==> src/rtl/serial_add_ctrl.sv <==
// serial_add_ctrl: bit-serial adder sequencer. A single full-adder slice is reused
// across WIDTH clocks, LSB first, with the carry held in a flop between bits.
// Optional build macro: SERIAL_ADD_SUB_EN adds a 'sub' input for a - b.
module serial_add_ctrl #(
  parameter int WIDTH = 8
) (
  input  logic             clk,
  input  logic             rst,
  input  logic             start,
  input  logic [WIDTH-1:0] a,
  input  logic [WIDTH-1:0] b,
  input  logic             cin,
`ifdef SERIAL_ADD_SUB_EN
  input  logic             sub,
`endif
  output logic             busy,
  output logic             done,
  output logic [WIDTH-1:0] sum,
  output logic             cout
);

  localparam int CW = $clog2(WIDTH) + 1;

  typedef enum logic [1:0] {IDLE, RUN, DONE} state_t;

  state_t           state, state_nxt;
  logic [WIDTH-1:0] opa, opb, acc;
  logic             carry;
  logic [CW-1:0]    count;

  // operand values loaded on an accepted start
  logic [WIDTH-1:0] opb_ld;
  logic             carry_ld;

`ifdef SERIAL_ADD_SUB_EN
  // subtraction as a + ~b + 1; cin is ignored while subtracting
  assign opb_ld   = sub ? ~b : b;
  assign carry_ld = sub ? 1'b1 : cin;
`else
  assign opb_ld   = b;
  assign carry_ld = cin;
`endif

  // the shared full-adder slice
  logic s_bit, c_bit, last_bit, accept;
  assign s_bit    = opa[0] ^ opb[0] ^ carry;
  assign c_bit    = (opa[0] & opb[0]) | ((opa[0] ^ opb[0]) & carry);
  assign last_bit = (count == CW'(WIDTH - 1));
  assign accept   = start && (state == IDLE || state == DONE);

  // state register
  always_ff @(posedge clk or posedge rst) begin
    if (rst) state <= IDLE;
    else     state <= state_nxt;
  end

  // next-state: start is only honoured outside RUN
  always_comb begin
    state_nxt = state;
    case (state)
      IDLE:    if (start) state_nxt = RUN;
      RUN:     if (last_bit) state_nxt = DONE;
      DONE:    state_nxt = start ? RUN : IDLE;
      default: state_nxt = IDLE;
    endcase
  end

  // outputs decoded straight from state
  always_comb begin
    busy = (state == RUN);
    done = (state == DONE);
  end

  // datapath: operand load, per-bit shift, result capture on the final bit
  always_ff @(posedge clk or posedge rst) begin
    if (rst) begin
      opa   <= '0;
      opb   <= '0;
      acc   <= '0;
      carry <= 1'b0;
      count <= '0;
      sum   <= '0;
      cout  <= 1'b0;
    end else if (accept) begin
      opa   <= a;
      opb   <= opb_ld;
      carry <= carry_ld;
      count <= '0;
    end else if (state == RUN) begin
      opa   <= opa >> 1;
      opb   <= opb >> 1;
      acc   <= {s_bit, acc[WIDTH-1:1]};
      carry <= c_bit;
      count <= count + 1'b1;
      if (last_bit) begin
        sum  <= {s_bit, acc[WIDTH-1:1]};
        cout <= c_bit;
      end
    end
  end

endmodule
==> config.mk <==
export PLATFORM = asap7
export DESIGN_NAME = serial_add_ctrl
export DESIGN_NICKNAME = d
export VERILOG_FILES = /design/src/rtl/serial_add_ctrl.sv
export SDC_FILE = /design/constraint.sdc
export NUM_CORES = 1
export LEC_CHECK = 0
export ABC_AREA = 0
export BUFFER_PORTS_ARGS = -buffer_cell BUFx2_ASAP7_75t_R
export CAP_MARGIN = 20
export CORE_ASPECT_RATIO = 0.9
export CORE_MARGIN = 1
export CORE_UTILIZATION = 30
export CORNER = TC
export DETAILED_ROUTE_END_ITERATION = 6
export PLACE_DENSITY = 0.56
export SLEW_MARGIN = 20
export SYNTH_ARGS = -nofsm -noshare
export SYNTH_HDL_FRONTEND = slang
export SYNTH_SLANG_ARGS = --single-unit
==> constraint.sdc <==
# times in ps, capacitances in fF
create_clock -name clk -period 215 [get_ports clk]
set_input_delay 21.5 -clock clk [delete_from_list [all_inputs] [get_ports clk]]
set_output_delay 21.5 -clock clk [all_outputs]
set_load 1 [all_outputs]
Word level (Yosys, flattened, before mapping)
Index checks and enable logic that the tools add are counted.
- register bits after elaboration: 40
- input port bits: 20
- output and inout port bits: 11
- logic and storage cells: 39
- $add $sub $neg: 1
- equal/unequal tests: 5
- multiplexer cells: 12
- bitwise operators: 6
- reductions and logical operators: 7
- operators by type and width (cell ; number):
    two-way mux 8 bit ; 4
    two-way mux 4 bit ; 2
    case mux 2 bit (3 select lines) ; 1
    adder 4 x 1 -> 4 bit, second input constant ; 1
    == test 4 x 3 -> 1 bit, second input constant ; 1
    two-way mux 2 bit ; 2
    AND reduction 2 bit ; 2
    two-way mux 1 bit ; 3
    AND reduction 3 bit ; 1
    AND 1 bit ; 2
    == test 2 x 1 -> 1 bit, second input constant ; 1
    == test 2 bit, second input constant ; 1
    logical NOT 2 bit ; 1
    != test 2 x 1 -> 1 bit, second input constant ; 1
    != test 2 bit, second input constant ; 1
    nonzero test 2 bit ; 1
    XOR 1 bit ; 2
    logical AND 1 bit ; 1
    logical OR 1 bit ; 1
    NOT 1 bit ; 1
    OR 1 bit ; 1

Longest topological paths before layout
Gate-level depths: netlist (run 1).
- depth after elaboration: 5
- depth in mapped cells: 6
- depth with buffers taken out: 5

Least setup slack after synthesis (run 1)
Ideal clock, no wire load.
- kind: register to register
- from: register state[0]
- to: register opb[0]
- setup time: 20.5 ps
- arrival: 187.0 ps
- data required time: 194.5 ps
- slack: 7.5 ps
- cell stages (with the launch flop): 6
- path buffers: 2
- clock period less this slack: 207.5 ps
- path through: DFFASRHQNx1 -> BUFx6f -> NAND2x2 -> OA21x2 -> BUFx6f -> AO221x2
- longest elaborated chain between the ends: 4
- elaborated cells between the ends (all ways): 7
- classes of those cells: eq/ne: 2; mux: 1; reduce/logical: 4
- ends and longest elaborated chain (item ; line ; text):
    start, declared ; 26 ; state_t state, state_nxt;
    start signal, assigned ; 54 ; else state <= state_nxt;
    == test 2 bit / logical NOT 2 bit (equally long branches) ; 49 ; assign accept = start && (state == IDLE || state == DONE);
    logical OR 1 bit ; 49 ;
    logical AND 1 bit ; 49 ;
    two-way mux 8 bit / nonzero test 2 bit (equally long branches) ; -- ;
    end signal, assigned ; 86 ; opb <= opb_ld;
    end signal, assigned ; 91 ; opb <= opb >> 1;
    end, declared ; 27 ; logic [WIDTH-1:0] opa, opb, acc;
Several ways; a longest one is shown, not always the timed one.
A chain may end at the register's enable or synchronous reset.

Final worst setup path (run 1)
- from: register state[0]
- to: output port done
- longest elaborated chain between the ends: 1
- ends and longest elaborated chain (item ; line ; text):
    == test 2 bit ; 71 ; done = (state == DONE);
    end, declared ; 17 ; output logic done,
No other way between the ends.

==> impl_metrics.yaml, run 1 <==
synth:
  synth-main-ff-cell: "DFFASRHQNx1"
  yosysWarnings: 1
  async_flop_share_pct: 100
  synthDominantCellAreaShare_pct: 53.0
  synth_area_um2: 27.9
  synth_seq_cells: 39
  synth_area_leaders: "DFFASRHQNx1 53%, INVx1 6.4%, OA21x2 6.2%, OR5x1 3.8%, AND3x1 3.1%"
  synth.avg_cell_area_um2: 0.152
  synthCells: 183
  synth_top_area_cell: "DFFASRHQNx1"
  synth_cell_types: 30
  yosysSeqAreaShare_pct: 53.0
routing:
  drt-m2-wl_um: 236
  wl_m4_um: 52
  post-route-drc-count: 0
  viasPerCell: 5.91
  drt-total-wl_um: 567
  vias: 2121
  drtIter0Drc: 74
  drt_first_pass_iters: 3
  drt-wirelength-per-cell_um: 1.58
  ant_nets: 0
  m3_length_um: 259
sta:
  setup_viol: 12
  rsz0062_at_grt: "yes"
  whs_ps: 1.68
  finClkSkew_ps: 5.24
  maxSlewHeadroom_pct: 61.9
  finalSetupTns_ps: -90.7
  fin_crit_ps: 226
  finalCritPeriodShare_pct: 105
  fmax_ghz: 4.43
  finalHoldViolCount: 0
  drv_slew: 0
  fin_ws_ps: -10.8
  worst_pin_slew_ps: 122
floorplan:
  core_um2: 90.0
  fp-row-count: 33
  io_pins: 31
  die_h_um: 11.1
  die_width_um: 12.2
  initial_core_util_pct: 31.0
  die-area_um2: 136
status:
  violations: "negative setup slack"
  status: "complete, but fails checks"
hold_path:
  hp-class: "in -> async"
global_routing:
  grt_pass1_vias: 1914
  grt_max_degree: 40
  grtUsageTotal_pct: 5.22
  grt.overflow.total: 0
  grt_pass1_wl_um: 897
final_layout:
  area_growth_pct: 35.3
  drive_gt1_share_pct: 38.9
  nFillCells: 495
  nets: 313
  post-route-util_pct: 41.9
  final_cells: 359
  diodes: 0
  fin_area_um2: 37.7
clock_network:
  cts_tree: "built"
  clockRootBuffer: "BUFx2"
  clkLatencyLatePin_ps: 54
  cts_buffers: 5
  clock_path_buffers: 2
  clock-sinks: 39
  htreeDepth: 2
  clk_pin_slew_ps: 35
placement:
  placed_cell_area_um2: 33.8
  io_buffers: 30
  finalWeightedCongestion: 0.510
  dp_slack_ps: -4.94
  dp.cells: 319
  dp_hpwl_um: 371
power:
  finalPower_mw: 1.12
  leakagePower_nw: 25.4
  power_density_nw_per_um2: 29800
  peakVddDrop_uv: 7450
worst_setup_path:
  worst_setup_path_start_kind: "flop"
  worst_ep_arrival_time_ps: 204
  endpoint_kind: "output port"
  worstPathMaxFanout: 3
  crit_type: "reg -> out"
  cp.required_ps: 194
run:
  drv_cap: 0
==> where the power goes <==
group          total [mW]  switching [mW]  internal, mW
sequential          0.412          0.0499         0.362
combinational       0.592           0.278         0.314
clock               0.120          0.0679        0.0521
==> layout by cell type, fill, tap and decap left out, types with 2 or more instances in the layout <==
master	n
DFFASRHQNx1	39
BUFx3	17
AO21x1	4
OR5x1	9
AO221x2	2
OA21x2	18
NOR2x1	2
BUFx6f	9
AO31x2	2
AO221x1	6
AND3x1	10
AO32x1	7
AND2x2	2
AOI21x1	6
TIEHIx1	39
OR3x1	10
INVx1	39
BUFx2	55
INVx2	2
==> per-layer routing <==
layer | part of all wire [%] | vias to the layer above | track usage (%)
M1 | - | 808 | -
M2 | 42 | 1177 | 12.2
M3 | 46 | 115 | 9.59
M4 | 9.2 | 21 | 2.11
M5 | 3.0 | 0 | 1.70
M6 | 0 | 0 | 0
M7 | 0 | - | 0
==> state kept, by name (all words and copies together), names as in the netlist <==
register / count
acc: 7
carry: 1
count: 4
cout: 1
opa: 8
opb: 8
state: 2
sum: 8
==> Yosys cell counts (all sizes together) (2+ instances only) <==
| library cell | number |
|---|---|
| AO21 | 4 |
| OA21 | 17 |
| DFFASRHQN | 39 |
| OR5 | 9 |
| OR3 | 10 |
| INV | 42 |
| NOR2 | 2 |
| AOI21 | 6 |
| AO221 | 8 |
| NAND2 | 2 |
| BUF | 12 |
| AO32 | 7 |
| AND2 | 4 |
| AND3 | 10 |
| AO31 | 2 |
==> final cells by class <==
type / count / area [µm²] / share of cell area [%]
clock buffer: 8 / 0.714 / 1.89
inverter: 42 / 1.90 / 5.03
timing repair buffer: 75 / 6.42 / 17.0
sequential: 39 / 14.8 / 39.2
multi-input combinational: 90 / 10.3 / 27.2
tie: 39 / 1.71 / 4.52
tap: 66 / 1.92 / 5.10
==> cells by family (layout without fill, tap and decap cells) <==
family	count (synthesis)	count (layout)	synth area share (%)
buf+inv	54	125	10.7
compound gates	47	48	20.7
fa+ha+maj	1	1	0.732
flops	39	39	53.0
other cells	1	39	0.157
simple gates	41	41	14.7
==> critical path: stages (launching register included) <==
cell	delay [ps]
DFFASRHQNx1	73
BUFx3	28
BUFx6f	18
AND2x4	18
BUFx6f	15
==> final timing paths <==
kind / slack (ps) / end / startpoint / depth (start not counted)
max: -11 / done / state[0]$_DFFE_PP0P_ / 4
min: 2 / sum[1]$_DFFE_PP0P_ / rst / 3
max reg2reg: -9 / sum[2]$_DFFE_PP0P_ / state[0]$_DFFE_PP0P_ / 6
min reg2reg: 55 / opa[3]$_DFFE_PP0P_ / opa[3]$_DFFE_PP0P_ / 1
max in group asynchronous: 179 / opa[5]$_DFFE_PP0P_ / rst / 3
min in group clk: 9 / opa[6]$_DFFE_PP0P_ / a[6] / 4
==> repair_timing <==
action,in CTS,in global routing
gates cloned,1,1
gates resized for setup,16,4
setup buffers,10,1
endpoints found under the hold margin,15,4
hold buffers,15,4
setup endpoints to repair,26,34
Power figures use the tool's default switching activity.
==> run 2, diff against run 1 <==
==> constraint.sdc (replaced) <==
# times in ps, capacitances in fF
create_clock -name clk -period 215 [get_ports clk]
set_input_delay 43 -clock clk [delete_from_list [all_inputs] [get_ports clk]]
set_output_delay 43 -clock clk [all_outputs]
set_load 1 [all_outputs]
==> impl_metrics.yaml, run 2 (same netlist as run 1, synthesis figures left out) <==
worst_setup_path:
  critPathSlowestCell: "DFFASRHQNx1"
  worst_setup_path_start_kind: "flop"
  critPathTopFamily: "flip-flops"
  endpoint_kind: "output port"
  crit_chain: "BUFx6f, AND2x4, BUFx6f"
  worst_ep_arrival_time_ps: 197
  path_common_cell: "BUFx6f"
  cp.required_ps: 172
  cpPeakStageDelay_ps: 82
  crit_type: "reg -> out"
  path_buf_inv: 2
  worstPathMaxFanout: 4
final_layout:
  largestRegisters: "opa x8, opb x8, sum x8"
  nets: 299
  drive_gt1_share_pct: 36.9
  diodes: 0
  fin_area_um2: 37.6
  layout_common_cells: "39 x INVx1, 39 x DFFASRHQNx1, 39 x TIEHIx1"
  area_growth_pct: 35.0
  post-route-util_pct: 41.8
placement:
  io_buffers: 30
  finalWeightedCongestion: 0.506
  dp_slack_ps: -1.34
  dp_hpwl_um: 377
  placed_cell_area_um2: 34.0
run:
  drv_cap: 0
routing:
  drt_first_pass_iters: 3
  vias: 2104
  drt-wirelength-per-cell_um: 1.79
  post-route-drc-count: 0
  drtIter0Drc: 58
  ant_nets: 0
  drt-total-wl_um: 619
  viasPerCell: 6.10
sta:
  finalHoldViolCount: 0
  fin_ws_ps: -25.1
  finClkSkew_ps: 5.03
  maxSlewHeadroom_pct: 61.3
  fin_crit_ps: 240
  setup_viol: 18
  finalCritPeriodShare_pct: 112
  fmax_ghz: 4.17
  drv_slew: 0
  rsz0062_at_grt: "yes"
  finalSetupTns_ps: -279
  worst_pin_slew_ps: 124
status:
  status: "complete, but fails checks"
  violations: "negative setup slack"
global_routing:
  grtUsageTotal_pct: 5.70
  grtUsagem4_pct: 1.79
  grtUsagem2_pct: 13.9
  use_m3_pct: 10.5
  grt_pass1_wl_um: 967
  grt_max_degree: 40
  grt_pass1_vias: 1893
  grt-busiest-layer: "M2"
  grt.overflow.total: 0
power:
  leakagePower_nw: 26.0
  peakVddDrop_uv: 7970
  power_density_nw_per_um2: 31500
  finalPower_mw: 1.18
clock_network:
  cts_tree: "built"
  cts_buffers: 5
  clockRootBuffer: "BUFx2"
  clk_pin_slew_ps: 35
  clock_path_buffers: 2
  clkLatencyLatePin_ps: 54
  clock-sinks: 39
  htreeDepth: 2
hold_path:
  hp-class: "in -> reg"
floorplan:
  core_um2: 90.0
  die-area_um2: 136
  initial_core_util_pct: 31.0
  die_width_um: 12.2
  io_pins: 31
  fp-row-count: 33
  die_h_um: 11.1
-- run 2: changes by cell type in the layout (fill, tap and decap cells not counted), sizes merged --
| cell | delta |
|---|---|
| BUF | -14 |
-- run 2: final timing paths --
path                                           start  cells after the start  slack (ps)            endpoint
worst max-delay path            state[0]$_DFFE_PP0P_                      3         -25                done
worst min-delay path                            a[7]                      3           6  opa[7]$_DFFE_PP0P_
worst max register to register  state[0]$_DFFE_PP0P_                      6         -24  sum[5]$_DFFE_PP0P_
worst min register to register    opa[5]$_DFFE_PP0P_                      1          55  opa[5]$_DFFE_PP0P_
max in group asynchronous                        rst                      3         157  opa[7]$_DFFE_PP0P_
min in group asynchronous                        rst                      3          22  sum[0]$_DFFE_PP0P_
-- run 2: per-stage QoR --
stage / cells / hold slack, ps
after floorplan: 221 / 50.9
after global placement: 320 / 56.7
after detailed placement: 320 / 57.3
after CTS: 342 / 4.72
after global routing: 345 / 3.92
final: 345 / 6.00
-- run 2: metal layers --
metal  vias to the layer above  wire, µm  share of wire [%]
M1                         780         -                  -
M2                        1188       256                 41
M3                         115       290                 47
M4                          21        52                8.4
M5                           0        18                2.9
M6                           0         0                  0
M7                           -         0                  0
-- run 2: worst register-to-register path: cells and delay by family, from the launching register on --
family          cells  stage delay, ps
flops               1              82
buf+inv             4              82
simple gates        1              37
compound gates      1              23
-- run 2: report_power, final --
group / switching, mW / internal [mW] / leakage (nW) / total [mW]
Sequential: 0.0525 / 0.362 / 6.93 / 0.415
Clock: 0.0691 / 0.0593 / 0.887 / 0.128
Combinational: 0.291 / 0.349 / 18.2 / 0.641
-- run 2: cell type report --
class,instances,area (µm²)
inverters,42,1.88
fillers,473,52.3
tie cells,39,1.71
repair buffers,61,5.96
flip-flops and latches,39,14.8
well taps,66,1.92
multi-input cells,90,10.6
clock buffers,8,0.787
-- run 2: repair_timing --
action | 4_1_cts | 5_1_grt
endpoints found under the setup margin | 23 | 36
setup buffers | 10 | 3
resized for setup | 16 | 13
hold buffers | 0 | 0
cloned | 4 | 1
pin swaps | 3 | 24
==> run 3, diff against run 2 <==
--- a/config.mk
+++ b/config.mk
@@ -5,7 +5,7 @@
 export SDC_FILE = /design/constraint.sdc
 export NUM_CORES = 1
 export LEC_CHECK = 0
-export ABC_AREA = 0
+export ABC_AREA = 1
 export BUFFER_PORTS_ARGS = -buffer_cell BUFx2_ASAP7_75t_R
 export CAP_MARGIN = 20
 export CORE_ASPECT_RATIO = 0.9
@@ -13,8 +13,7 @@
 export CORE_UTILIZATION = 30
 export CORNER = TC
 export DETAILED_ROUTE_END_ITERATION = 6
-export PLACE_DENSITY = 0.56
-export SLEW_MARGIN = 20
+export PLACE_DENSITY = 0.6
 export SYNTH_ARGS = -nofsm -noshare
 export SYNTH_HDL_FRONTEND = slang
 export SYNTH_SLANG_ARGS = --single-unit
==> impl_metrics.yaml, run 3 <==
routing:
  drt-wirelength-per-cell_um: 1.45
  ant_nets: 0
  viasPerCell: 5.26
  wl_m4_um: 39
  drtIter0Drc: 35
  drt-m2-wl_um: 218
  drt_first_pass_iters: 3
  drt-total-wl_um: 524
  m3_length_um: 250
  vias: 1900
  post-route-drc-count: 0
final_layout:
  drive_gt1_share_pct: 30.0
  layout_common_cells: "39 x DFFASRHQNx1, 39 x TIEHIx1, 38 x BUFx2"
  nets: 313
  post-route-util_pct: 40.9
  area_growth_pct: 32.5
  nFillCells: 484
  seq_area_um2: 14.8
  largestRegisters: "opa x8, opb x8, sum x8"
  diodes: 0
  multi_input_area_um2: 12.2
sta:
  finalHoldViolCount: 0
  finalSetupTns_ps: -281
  rsz0062_at_grt: "yes"
  drv_slew: 0
  fin_ws_ps: -24.8
  finalCritPeriodShare_pct: 112
  finClkSkew_ps: 6.26
  worst_pin_slew_ps: 124
  fmax_ghz: 4.17
  fin_crit_ps: 240
  maxSlewHeadroom_pct: 61.2
  setup_viol: 22
synth:
  synth-main-ff-cell: "DFFASRHQNx1"
  synthDominantCellAreaShare_pct: 50.0
  synth_common_cells: "39 x DFFASRHQNx1, 34 x INVx1, 20 x NOR2x1, 20 x OAI21x1, 13 x NAND2x1"
  synth_seq_cells: 39
  synthCells: 189
  async_flop_share_pct: 100
  synthMostInstantiatedCell: "DFFASRHQNx1"
  yosysWarnings: 1
  synth.avg_cell_area_um2: 0.156
  synth_cell_types: 24
  synth_top_area_cell: "DFFASRHQNx1"
  synth_area_um2: 29.6
  synth_area_leaders: "DFFASRHQNx1 50%, OAI21x1 7.9%, NOR2x1 5.9%, INVx1 5.0%, NAND3x1 4.3%"
  yosysSeqAreaShare_pct: 50.0
worst_setup_path:
  worstPathMaxFanout: 3
  endpoint_kind: "output port"
  worst_setup_path_start_kind: "flop"
  worst_ep_arrival_time_ps: 197
  crit_type: "reg -> out"
  r2r_start: "state[0]$_DFFE_PP0P_"
  cp.required_ps: 172
  setup.worst_path.start: "state[1]$_DFFE_PP0P_"
global_routing:
  grt_pass1_wl_um: 861
  grt.overflow.total: 0
  grt_max_degree: 40
  grt_pass1_vias: 1840
  grtUsageTotal_pct: 4.70
floorplan:
  die-area_um2: 142
  die_h_um: 11.4
  core_um2: 95.7
  io_pins: 31
  fp-row-count: 34
  die_width_um: 12.5
  initial_core_util_pct: 30.9
hold_path:
  hp-class: "in -> reg"
  hold_start: "b[1]"
clock_network:
  cts_tree: "built"
  htreeDepth: 2
  clkLatencyLatePin_ps: 55
  clk_pin_slew_ps: 39
  clock_path_buffers: 2
  cts_buffers: 5
  clock-sinks: 39
  clockRootBuffer: "BUFx2"
placement:
  dp_hpwl_um: 371
  finalWeightedCongestion: 0.526
  io_buffers: 30
  dp_slack_ps: 0.572
power:
  peakVddDrop_uv: 7750
  leakagePower_nw: 25.4
  power_density_nw_per_um2: 30700
status:
  status: "complete, but fails checks"
  violations: "negative setup slack"
run:
  drv_cap: 0
## run 3: repair_timing
item	in CTS	in global routing
hold endpoints to repair	2	3
cloned	0	2
gates resized for setup	8	10
hold buffers	2	3
setup buffers	6	7
endpoints found under the setup margin	14	25
pin swaps	1	12
## run 3: report_power, final
part           switching [mW]  internal (mW)  leakage (nW)
registers              0.0630          0.341          6.52
clock network          0.0727         0.0570         0.921
logic                   0.371          0.299          17.9
total                   0.506          0.697          25.4
## run 3: path summary, 6_finish.rpt
kind / cells after the start / endpoint / slack [ps]
hold / removal: 3 / opb[1]$_DFFE_PP0P_ / 1
max in group asynchronous: 3 / sum[7]$_DFFE_PP0P_ / 156
setup reg to reg: 7 / count[0]$_DFFE_PP0P_ / -22
hold reg to reg: 1 / opa[7]$_DFFE_PP0P_ / 53
setup / recovery: 4 / busy / -25
min in group asynchronous: 3 / opa[4]$_DFFE_PP0P_ / 21
## run 3: kinds of logic (layout without fill, tap and decap cells)
| family | after synthesis | count (layout) | share of synthesized area (%) |
|---|---|---|---|
| buffers and inverters | 44 | 110 | 9.32 |
| and+or+nand+nor | 57 | 57 | 20.0 |
| other | 1 | 39 | 0.148 |
| AOI/OAI and AO/OA | 47 | 47 | 19.8 |
| DFF | 39 | 39 | 50.0 |
| adders and majority gates | 1 | 1 | 0.691 |
## run 3: layout make-up
| cell class | instances | share of cell area [%] |
|---|---|---|
| Tap cell | 68 | 5.06 |
| Clock inverter | 1 | 0.223 |
| Inverter | 38 | 4.80 |
| Timing Repair inverter | 1 | 0.186 |
| Clock buffer | 7 | 1.82 |
| Tie cell | 39 | 4.36 |
| Multi-Input combinational cell | 105 | 31.2 |
| Timing Repair Buffer | 63 | 14.6 |
| Sequential cell | 39 | 37.8 |
## run 3: routing by layer
| layer | GRT usage, % | vias up | part of all wire, % |
|---|---|---|---|
| M1 | - | 765 | - |
| M5 | 1.28 | 0 | 3.1 |
| M2 | 11.1 | 1046 | 42 |
| M3 | 8.74 | 69 | 48 |
| M4 | 2.14 | 20 | 7.4 |
| M7 | 0 | - | 0 |
| M6 | 0 | 0 | 0 |
## run 3: worst max-delay path, cell delays in order, from the launching register on
cell	delay, ps
DFFASRHQNx1	77
INVx2	17
NOR2x2	14
BUFx6f	19
BUFx6f	16
## run 3: per-stage QoR
step                area [µm²]  instances  power (mW)  hold slack [ps]
global route              39.2        361        1.25            0.136
CTS                       37.8        349        1.16            0.524
detailed placement        36.0        333       0.997             56.0
floorplan                 31.3        227       0.888             47.5
global placement          36.0        333       0.989             55.4
finish                    39.2        361        1.20             1.03
